File: config.mk
export PLATFORM = ihp-sg13g2
export DESIGN_NAME = prog_loader
export DESIGN_NICKNAME = d
export VERILOG_FILES = /design/src/rtl/prog_loader.sv
export SDC_FILE = /design/constraint.sdc
export NUM_CORES = 1
export LEC_CHECK = 0
export BUFFER_PORTS_ARGS = -buffer_cell sg13g2_buf_2
export CAP_MARGIN = 20
export CORE_ASPECT_RATIO = 1.4
export CORE_MARGIN = 20
export CORE_UTILIZATION = 45
export DETAILED_ROUTE_END_ITERATION = 7
export GPL_TIMING_DRIVEN = 0
export MAX_ROUTING_LAYER = Metal4
export PLACE_DENSITY = 0.75
export SYNTH_ARGS = -nofsm -noshare
export SYNTH_HDL_FRONTEND = slang
export SYNTH_SLANG_ARGS = --single-unit
File: constraint.sdc
create_clock -name clk -period 2.36 [get_ports clk]
set_input_delay 0.118 -clock clk [delete_from_list [all_inputs] [get_ports clk]]
set_output_delay 0.118 -clock clk [all_outputs]
set_load 0.03 [all_outputs]
File: src/rtl/prog_loader.sv
// prog_loader: framed byte-stream writer for the core's program-memory load port.
// Frame format: SYNC_BYTE, length L (1..2**ADDR_SIZE), L payload bytes, checksum C
// such that (sum of payload + C) mod 256 == 0. Payload byte k is written to ADDR k.
//
// Handshake: a byte moves on a rising clk edge where in_valid && in_ready are both
// high. The source holds in_data stable while in_valid is high and in_ready is low.
// in_ready drops only for the single DONE cycle.
module prog_loader #(
    parameter int         DATA_SIZE = 8,
    parameter int         ADDR_SIZE = 4,
    parameter logic [7:0] SYNC_BYTE = 8'hA5
) (
    input  logic                 clk,
    input  logic                 rstn,
    input  logic                 in_valid,
    input  logic [7:0]           in_data,
    output logic                 in_ready,
    input  logic                 abort,
    output logic                 W,
    output logic [ADDR_SIZE-1:0] ADDR,
    output logic [DATA_SIZE-1:0] DATA_WR,
    output logic                 OVERWRITE,
    output logic                 busy,
    output logic                 done,
    output logic                 err
);

    localparam int MAX_LEN = 1 << ADDR_SIZE;
    localparam int CW      = ADDR_SIZE + 1;   // wide enough to hold MAX_LEN itself

    // A failed length or checksum is reported and the FSM returns to IDLE on the
    // same edge, so the error condition needs no state of its own.
    typedef enum logic [2:0] {
        S_IDLE,
        S_LEN,
        S_DATA,
        S_CSUM,
        S_DONE
    } state_t;

    state_t        state;
    logic [CW-1:0] idx;
    logic [CW-1:0] len;
    logic [7:0]    sum;
    logic          accept;

    assign accept    = in_valid && in_ready;
    assign OVERWRITE = busy;

    // Frame FSM with registered write port, status flags and ready.
    always_ff @(posedge clk or negedge rstn) begin
        if (!rstn) begin
            state    <= S_IDLE;
            idx      <= '0;
            len      <= '0;
            sum      <= '0;
            in_ready <= 1'b1;
            W        <= 1'b0;
            ADDR     <= '0;
            DATA_WR  <= '0;
            busy     <= 1'b0;
            done     <= 1'b0;
            err      <= 1'b0;
        end else begin
            W    <= 1'b0;
            done <= 1'b0;
            if (abort && state != S_IDLE) begin
                // Abort wins over any byte offered this cycle; no write is issued.
                state    <= S_IDLE;
                err      <= 1'b1;
                busy     <= 1'b0;
                in_ready <= 1'b1;
            end else begin
                case (state)
                    S_IDLE: begin
                        if (accept && in_data == SYNC_BYTE) begin
                            state <= S_LEN;
                            err   <= 1'b0;
                            busy  <= 1'b1;
                            idx   <= '0;
                            sum   <= '0;
                        end
                    end
                    S_LEN: begin
                        if (accept) begin
                            if (in_data == 8'h00 || int'(in_data) > MAX_LEN) begin
                                state <= S_IDLE;
                                err   <= 1'b1;
                                busy  <= 1'b0;
                            end else begin
                                len   <= in_data[CW-1:0];
                                state <= S_DATA;
                            end
                        end
                    end
                    S_DATA: begin
                        if (accept) begin
                            W       <= 1'b1;
                            ADDR    <= idx[ADDR_SIZE-1:0];
                            DATA_WR <= in_data[DATA_SIZE-1:0];
                            idx     <= idx + CW'(1);
                            sum     <= sum + in_data;
                            if (idx + CW'(1) == len) begin
                                state <= S_CSUM;
                            end
                        end
                    end
                    S_CSUM: begin
                        if (accept) begin
                            busy <= 1'b0;
                            if (8'(sum + in_data) == 8'h00) begin
                                state    <= S_DONE;
                                done     <= 1'b1;
                                in_ready <= 1'b0;
                            end else begin
                                state <= S_IDLE;
                                err   <= 1'b1;
                            end
                        end
                    end
                    S_DONE: begin
                        state    <= S_IDLE;
                        in_ready <= 1'b1;
                    end
                    default: begin
                        state    <= S_IDLE;
                        in_ready <= 1'b1;
                        busy     <= 1'b0;
                    end
                endcase
            end
        end
    end

endmodule

==> results.txt, run 1 <==
Setup crit start: sum[2]
Total power: 1460 uW
Initial antenna violation count: 0
Routability cong.: 0.586
Post-synth top area share: 44.7%
Final slew viol count: 0
Syn Inst Count: 265
Grt Metal4 use: 0%
Yosys top cell by area: dfrbpq_1
Slew HR: 87.0%
Post-synthesis simple-gate area fraction: 21.4%
Worst setup SP type: flop
Number of tapcells: 0
Vias in the first global route: 2009
Area growth from synthesis to final layout: 12.2%
Clk Latency, worst-skew pair: 230 ps
Drt pass-1 iters: 4
Setup violators final: 0
Worst setup EP type: flop
Metal3 Use GR: 8.32%
RSZ-0062 raised after global routing: false
Fin cells: 320
Core area: 8890 sq um
Post-synth top flop: dfrbpq_1
Worst EP arrival: 1970 ps
Post-layout min period: 1850 ps
Fillers: 509
Flip-flop and latch area: 1860 sq um
# clock sinks: 38
Metal2 Use GR: 18.2%
DR vias/cell: 6.44
Largest cells by area after synthesis: dfrbpq_1 45%, o21ai_1 8.5%, mux2_1 5.2%
WHS Endpoint: in_ready
Ports: 30
Residual DRC: 0
Req. time, crit path: 2470 ps
Clock slew at reported path FFs: 40 ps
PD cells: 312 nW/um^2
Xor and xnor fraction of the mapped netlist area: 5.93%
Clk root buf: buf_4
Largest family of logic cells by synthesized area: simple AND/OR/NAND/NOR gates
Hold Path Cell Cnt: 2
Hold WS: 89.3 ps
Detailed-route wire length per cell: 25.4 microns
Leakage power: 0.287 uW
Max Cap Violations: 0
Routed vias: 2062
Multi-input logic area: 2060 sq um
Port bufs: 27
Die ar.: 18700 sq um
Hold path start: in_valid
Syn nets: 277
Sequential element share of the synthesized area: 44.7%
Die height: 154 microns
Max-fanout violation count: 0
GRT busiest layer: Metal2
Global route overflow: 0
Critical path class: reg -> reg
CTS buffer count: 9
CTS tree: built
Status: finished clean
Post-DP Area: 4530 sq um
Clk buf depth: 2
Worst Reg2Reg Path Length in Cells: 10
CTS-repair resized insts: 0
Post-CTS Setup Bufs: 0
Synth warn: 1
Syn Area/Cell: 15.7 sq um
Routed Antenna Nets: 0
Setup TNS: 0 ps
Reg2reg start: sum[2]
Inst Count DP: 309
Fin. Hold Viols: 0
Floorplan row count: 29
Post-Layout Inst Area: 4670 sq um
Die W: 121 microns
Setup Skew: 5.74 ps
Final period util: 78.5%
Nets: 332
CP max FO: 8
Top-count cell post-synth: o21ai_1
First-pass GRT wire length: 13100 microns
HP Class: in -> reg
Compound-Gate Fraction of Synth Area: 15.3%
Mux share of post-synthesis cell area: 6.67%
Cell Area, Synth: 4160 sq um
Worst R2R Setup Slack: 510 ps
Count of cell types in the netlist: 31
Drt total wl: 8120 microns
ANT cells: 0
Initial core utilization: 46.8%
Peak Freq: 540 MHz
VDD IR max: 1650 uV
H-tree levels: 3
Largest net degree at the start of global routing: 9
Hold Buf Count CTS: 0
Share of cells above drive strength 1: 15.3%
R2R Path End: in_ready
Number of DRC markers in iteration 0: 140
Yosys reg bits: 38
Dpl hpwl: 6400 microns
GRT Util Overall: 8.79%
Measured slew at the worst slew-check pin: 326 ps
Commonest cells in the netlist: 39 x o21ai_1, 38 x dfrbpq_1, 24 x nor2_1
[power breakdown]
group	switching, uW	internal (uW)
clock network	145	142
logic	130	89.6
registers	26.4	925
total	301	1160
[kinds of logic after synthesis]
family,after synthesis
AO/OA/AOI/OAI,66
AND/OR/NAND/NOR,101
buffers and inverters,28
multiplexers,15
XOR/XNOR,17
flip-flops,38
[cell type report]
type,count,area share (%)
buffer,16,3.88
clock buffer,9,2.80
clock inverter,2,0.233
inverter,12,1.40
multi-input combinational,199,44.0
sequential,38,39.8
timing repair buffer,44,7.88
[registers in the layout (all words and copies together), names as in the netlist, 3 cells and up]
signal and count:
len 5, sum 8, ADDR 4, state 3
DATA_WR 8, idx 5
[worst max-delay path by stage]
stage,endpoint,slack (ps),cells after the start
2_1_floorplan,in_ready,860,8
3_3_place_gp,in_ready,630,8
3_5_place_dp,in_ready,460,11
4_1_cts,in_ready,500,10
5_1_grt,err,370,10
6_report,in_ready,510,10
[layer usage]
layer	share of wire (%)	routed length, microns	vias to the layer above
Metal5	0	0	-
Metal4	4.3	353	0
Metal3	38	3050	64
Metal2	58	4720	935
Metal1	-	-	1063
[metrics by stage]
step	utilization [%]	worst slack [ps]
finish	52.6	507
global route	52.6	367
CTS	52.6	501
detailed placement	51.0	461
global placement	49.6	631
floorplan	-	858
[cell usage in the layout (no fill, tap or decap), types with 6 or more instances in the layout]
| master | n |
|---|---|
| buf_1 | 25 |
| nor2b_1 | 6 |
| nand3_1 | 9 |
| xor2_1 | 7 |
| o21ai_1 | 39 |
| nor2_1 | 24 |
| buf_2 | 29 |
| nand2_1 | 23 |
| inv_1 | 14 |
| a21oi_1 | 16 |
| dfrbpq_1 | 38 |
| mux2_1 | 12 |
| nor3_1 | 10 |
| buf_4 | 13 |
| xnor2_1 | 10 |
[critical path, stage by stage, from the launching register on]
cell and delay, ps:
dfrbpq_1 180, buf_4 90, buf_1 140, nor3_1 60, nor3_1 130, nand3_1 190, a221oi_1 200, nand4_1 230
xor2_1 180, nor4_2 200, a21o_1 140
No activity file was read; power rests on OpenSTA's default activity.
==> inputs of run 2 (changes only) <==
Settings changed: PLACE_DENSITY 0.75 to 0.78.
Clock period 2.36 ns to 1.5 ns, I/O delays scaled along.
==> run 2 against run 1 <==
Register-to-register slack lost 590 ps. Clock skew is 0.56 ps lower. Via count rose by 3.3%. Critical endpoint unchanged. Wire length grew 1.4%. The flow now finishes with violations (negative setup slack). Sequential share of layout area fell by 1.3 points. Total power is 59% higher. Largest power group unchanged. Global-route usage is 0.053 points lower. Sequential power is 58% higher. Final area is 3.5% higher.
==> results.txt, run 2 (same netlist as run 1, synthesis figures left out) <==
Req. time, crit path: 1610 ps (-860 ps)
Clock slew at reported path FFs: 40 ps (about the same)
Hold Buf Count CTS: 0 (unchanged)
Vias in the first global route: 2050 (+2.0%)
PD cells: 479 nW/um^2 (+54%)
HP Class: in -> reg
Clk buf depth: 2 (unchanged)
Fin. Hold Viols: 0 (unchanged)
Max-fanout violation count: 0 (unchanged)
Worst EP arrival: 1690 ps (-280 ps)
Slew HR: 90.5% (+3.5 points)
Failing checks: negative setup slack
Final period util: 106% (+27 points)
Share of cells above drive strength 1: 20.7% (+5.4 points)
Area growth from synthesis to final layout: 16.1%
Inst Count DP: 309 (unchanged)
Largest net degree at the start of global routing: 9 (unchanged)
Sequential power share: 64.7% (-0.5 points)
Combinational share of power: 15.7% (+0.7 points)
Dpl hpwl: 6100 microns (-4.7%)
Clock power frac: 19.6% (about the same)
Sw frac: 21.0% (+0.39 points)
CTS buffer count: 9 (unchanged)
RSZ-0062 raised after global routing: true
Drt total wl: 8240 microns (+1.4%)
Worst setup SP type: flop
Initial core utilization: 46.8% (unchanged)
Die W: 121 microns (unchanged)
Detailed-route wire length per cell: 24.7 microns (-2.6%)
Die ar.: 18700 sq um (unchanged)
Setup Skew: 5.18 ps (-0.562 ps)
Max Cap Violations: 0 (unchanged)
Worst setup EP type: flop
Worst Reg2Reg Path Length in Cells: 9 (-1)
Clk root buf: buf_4
Hold WS: 50.3 ps (-39.0 ps)
GRT Util Overall: 8.73% (-0.053 points)
Nets: 345 (+3.9%)
Measured slew at the worst slew-check pin: 239 ps (-87.1 ps)
Status: complete, but fails checks
Final WS setup: -86.9 ps (-594 ps)
H-tree levels: 3 (unchanged)
Hold Path Cell Cnt: 2 (unchanged)
Fin cells: 333 (+4.1%)
Pre-CTS setup slack: -448 ps (-909 ps)
Initial antenna violation count: 0 (unchanged)
First-pass GRT wire length: 13200 microns (+0.60%)
Critical path class: reg -> reg
Post-layout min period: 1590 ps (-266 ps)
Number of DRC markers in iteration 0: 215 (+54%)
CTS tree: built
Internal power: 1830 uW (+58%)
Floorplan row count: 29 (unchanged)
# clock sinks: 38 (unchanged)
Final slew viol count: 0 (unchanged)
CP max FO: 4 (-4)
Routed Antenna Nets: 0 (unchanged)
ANT cells: 0 (unchanged)
Routed vias: 2131 (+3.3%)
Residual DRC: 0 (unchanged)
Psw: 488 uW (+62%)
Setup TNS: -231 ps (-231 ps)
Setup violators final: 4 (+4)
Clk Latency, worst-skew pair: 230 ps (about the same)
Port bufs: 27 (unchanged)
DR vias/cell: 6.40 (-0.69%)
Drt pass-1 iters: 5 (+1)
Fin util: 54.4% (+1.8 points)
Peak Freq: 630 MHz (+17%)
Top Registers: DATA_WR (8), sum (8)
Number of tapcells: 0 (unchanged)
Routability cong.: 0.592 (+1.1%)
Leakage power: 0.276 uW (-3.7%)
Core area: 8890 sq um (unchanged)
VDD IR max: 2340 uV (+42%)
Die height: 154 microns (unchanged)
Global route overflow: 0 (unchanged)
Ports: 30 (unchanged)
Most frequent cells in the layout: 39 x buf_2, 39 x o21ai_1, 36 x dfrbpq_1
==> run 2: layer usage <==
| metal | part of all wire, % | global-route usage, % | vias to the layer above | wire [microns] |
|---|---|---|---|---|
| Metal5 | 0 | - | - | 0 |
| Metal4 | 2.7 | 0 | 0 | 224 |
| Metal3 | 37 | 8.04 | 61 | 3060 |
| Metal2 | 60 | 18.3 | 981 | 4960 |
| Metal1 | - | - | 1089 | - |
==> run 2: worst paths after layout <==
kind	end	slack, ps	startpoint
max	in_ready	-90	sum[1]
min	DATA_WR[7]	50	in_data[7]
max reg2reg	in_ready	-90	sum[1]
min reg2reg	DATA_WR[5]	280	DATA_WR[5]
max in group asynchronous	in_ready	720	rstn
min in group asynchronous	len[3]	200	rstn
==> run 2: metrics by stage <==
step | instance area [sq um] | total power, uW
floorplan | 4160 | 1740
global placement | 4410 | 1840
detailed placement | 4530 | 1860
CTS | 4760 | 2310
global route | 4840 | 2410
finish | 4840 | 2320
==> run 2: power groups by stage <==
stage                     clock network, uW  logic (uW)  registers (uW)
after floorplan                           0         212            1530
after global placement                    0         328            1510
after detailed placement                  0         344            1510
after CTS                               464         353            1500
after global routing                    504         401            1500
final                                   454         365            1500
==> run 2: area by class of cell <==
type | instances | area, sq um
fillers | 515 | 4060
multi-input cells | 199 | 2080
clock inverters | 2 | 10.9
inverters | 12 | 68.9
plain buffers | 14 | 161
clock buffers | 9 | 131
flip-flops and latches | 38 | 1870
repair buffers | 59 | 517
==> run 2: critical path, cell delays in order, from the launching register on <==
cell      delay [ps]
dfrbpq_2         210
a22oi_1          120
o21ai_1          140
nand3_1          140
a221oi_1         180
nand4_1          130
buf_2            110
xor2_1           130
nor4_2           160
a21o_1           160
==> run 2: repair_timing <==
| item | 4_1_cts | 5_1_grt |
|---|---|---|
| setup buffers | 6 | 9 |
| pin swaps | 10 | 11 |
| cloned | 0 | 0 |
| gates resized for setup | 13 | 10 |
| setup endpoints to repair | 10 | 19 |
==> inputs of run 3 (changes only) <==
Clock period 1.5 ns to 1.3 ns, I/O delays scaled along.
==> run 3 against run 2 <==
The run still ends with negative setup slack unresolved. Core utilization increased by 1.8 points. Sequential cell count unchanged. Critical path type unchanged. Die area unchanged. Clock power increased by 28%. Largest cell class unchanged. Global-route usage increased by 0.23 points. Clock-buffer cell count increased by 5. Sequential power increased by 15%. Fmax increased by 2.6%. Critical path depth unchanged. Non-clock buffer count increased by 5. Final cell count increased by 3.0%.
==> results.txt, run 3 (same netlist as run 1, synthesis figures left out) <==
Dpl hpwl: 6080 microns (-0.32%)
Inst Count DP: 309 (unchanged)
Hold Buf Count CTS: 0 (unchanged)
Fin util: 56.2% (+1.8 points)
Slew HR: 90.4% (about the same)
Commonest non-fill, non-tap cell in the layout: o21ai_1
Share of cells above drive strength 1: 22.7% (+2.0 points)
Area growth from synthesis to final layout: 20.0%
Die height: 154 microns (unchanged)
Die ar.: 18700 sq um (unchanged)
Metal3 Use GR: 8.77% (+0.73 points)
Floorplan row count: 29 (unchanged)
Routability cong.: 0.587 (-0.96%)
Total power: 2740 uW (+18%)
Flip-flop and latch area: 1870 sq um (+0.19%)
Clk root buf: buf_4
Failing checks: negative setup slack
CP max FO: 3 (-1)
Fin cells: 343 (+3.0%)
Status: complete, but fails checks
Worst setup SP type: flop
Die W: 121 microns (unchanged)
Max-fanout violation count: 0 (unchanged)
PD cells: 548 nW/um^2 (+14%)
Leakage power: 0.269 uW (-2.5%)
Number of tapcells: 0 (unchanged)
Clock slew at reported path FFs: 40 ps (about the same)
Clk Latency, worst-skew pair: 220 ps (about the same)
Detailed-route wire length per cell: 24.1 microns (-2.6%)
Nets: 350 (+1.4%)
# clock sinks: 38 (unchanged)
Number of DRC markers in iteration 0: 168 (-22%)
Port bufs: 27 (unchanged)
Max Cap Violations: 0 (unchanged)
Setup Skew: 9.58 ps (+4.40 ps)
Ports: 30 (unchanged)
Setup TNS: -1090 ps (-856 ps)
CTS tree: built
CTS buffer count: 9 (unchanged)
Largest net degree at the start of global routing: 9 (unchanged)
CP bufs+invs: 1 (unchanged)
Final slew viol count: 0 (unchanged)
Clk buf depth: 2 (unchanged)
Drt total wl: 8260 microns (+0.32%)
Post-layout min period: 1550 ps (-40.9 ps)
Req. time, crit path: 1410 ps (-200 ps)
Routed wire length on Metal4: 319 microns (+42%)
Worst EP arrival: 1660 ps (-30 ps)
CP max stage cell: dfrbpq_2
Metal3 wire length: 3140 microns (+2.8%)
Final WS setup: -246 ps (-159 ps)
Routed vias: 2132 (+0.047%)
Delay-heaviest family, CP: compound AO/OA/AOI/OAI gates
Vias in the first global route: 2108 (+2.8%)
Worst setup EP type: flop
HP Class: in -> reg
Grt Metal4 use: 0.0994% (+0.099 points)
Residual DRC: 0 (unchanged)
Global route overflow: 0 (unchanged)
Routed Antenna Nets: 0 (unchanged)
Crit path cell chain: a22oi_1, o21ai_1, and3_1, buf_2, o21ai_1, xnor2_1, xnor2_1, nor4_2, a21o_1
Multi-input logic area: 2110 sq um (+1.3%)
Pre-CTS setup slack: -454 ps (-5.68 ps)
Critical path class: reg -> reg
Setup violators final: 7 (+3)
DR vias/cell: 6.22 (-2.9%)
Core area: 8890 sq um (unchanged)
RSZ-0062 raised after global routing: true
First-pass GRT wire length: 13400 microns (+1.6%)
Peak Freq: 647 MHz (+2.6%)
Metal2 Use GR: 18.1% (-0.27 points)
VDD IR max: 3610 uV (+54%)
GRT Util Overall: 8.96% (+0.23 points)
Most frequent cells in the layout: 39 x o21ai_1, 35 x buf_2, 35 x buf_1
Wire length on Metal2: 4800 microns (-3.1%)
Final period util: 119% (+13 points)
Fin. Hold Viols: 0 (unchanged)
Measured slew at the worst slew-check pin: 240 ps (+1.64 ps)
Top Registers: DATA_WR (8), sum (8)
Initial antenna violation count: 0 (unchanged)
Fillers: 501 (-2.7%)
ANT cells: 0 (unchanged)
H-tree levels: 3 (unchanged)
Drt pass-1 iters: 4 (-1)
Initial core utilization: 46.8% (unchanged)
Slowest stage delay, CP: 200 ps (about the same)
GRT busiest layer: Metal2
-- run 3: cell types whose count changed in the layout (fill, tap and decap cells not counted), sizes merged --
cell	delta
buf	+10
-- run 3: power by group --
group,internal (uW),switching [uW],total (uW)
registers,1680,49.3,1730
clock network,301,280,582
logic,178,249,428
total,2160,579,2740
-- run 3: worst reg2reg max path, stage delays in order, from the launching register on --
cell      delay (ps)
dfrbpq_2         200
a22oi_1          120
o21ai_1          150
and3_1           170
buf_2            100
o21ai_1           70
xnor2_1          140
xnor2_1          180
nor4_2           170
a21o_1           140
-- run 3: final cells by class --
class / instances / share of cell area (%)
clock inverter: 2 / 0.218
buffer: 13 / 3.12
sequential: 38 / 37.4
multi-input combinational: 199 / 42.2
clock buffer: 14 / 3.34
inverter: 12 / 1.45
timing repair buffer: 65 / 12.3
-- run 3: what timing repair did --
action                                  CTS  global route
pin swaps                                16            13
gates cloned                              0             0
setup buffers                            15             6
endpoints found under the setup margin   27            20
gates resized for setup                  26             9
-- run 3: worst paths after layout --
| path | from | end | slack, ps | cells after the start |
|---|---|---|---|---|
| min in group asynchronous | rstn | state[0] | 190 | 2 |
| hold / removal | in_data[7] | DATA_WR[7] | 40 | 2 |
| setup / recovery | sum[1] | in_ready | -250 | 9 |
| hold reg to reg | DATA_WR[5] | DATA_WR[5] | 290 | 2 |
| max in group asynchronous | rstn | DATA_WR[6] | 800 | 3 |
| setup reg to reg | sum[1] | in_ready | -250 | 9 |
-- run 3: routing by layer --
layer   up-vias  share of wire [%]
Metal5        -                  0
Metal4        0                3.9
Metal3       53                 38
Metal2      978                 58
Metal1     1101                  -
-- run 3: per-stage QoR --
stage / hold WS [ps] / area (sq um)
6_report: 39.5 / 5000
5_1_grt: 9.18 / 5000
4_1_cts: 29.7 / 4900
3_5_place_dp: 270 / 4570
3_3_place_gp: 272 / 4450
2_1_floorplan: 161 / 4200
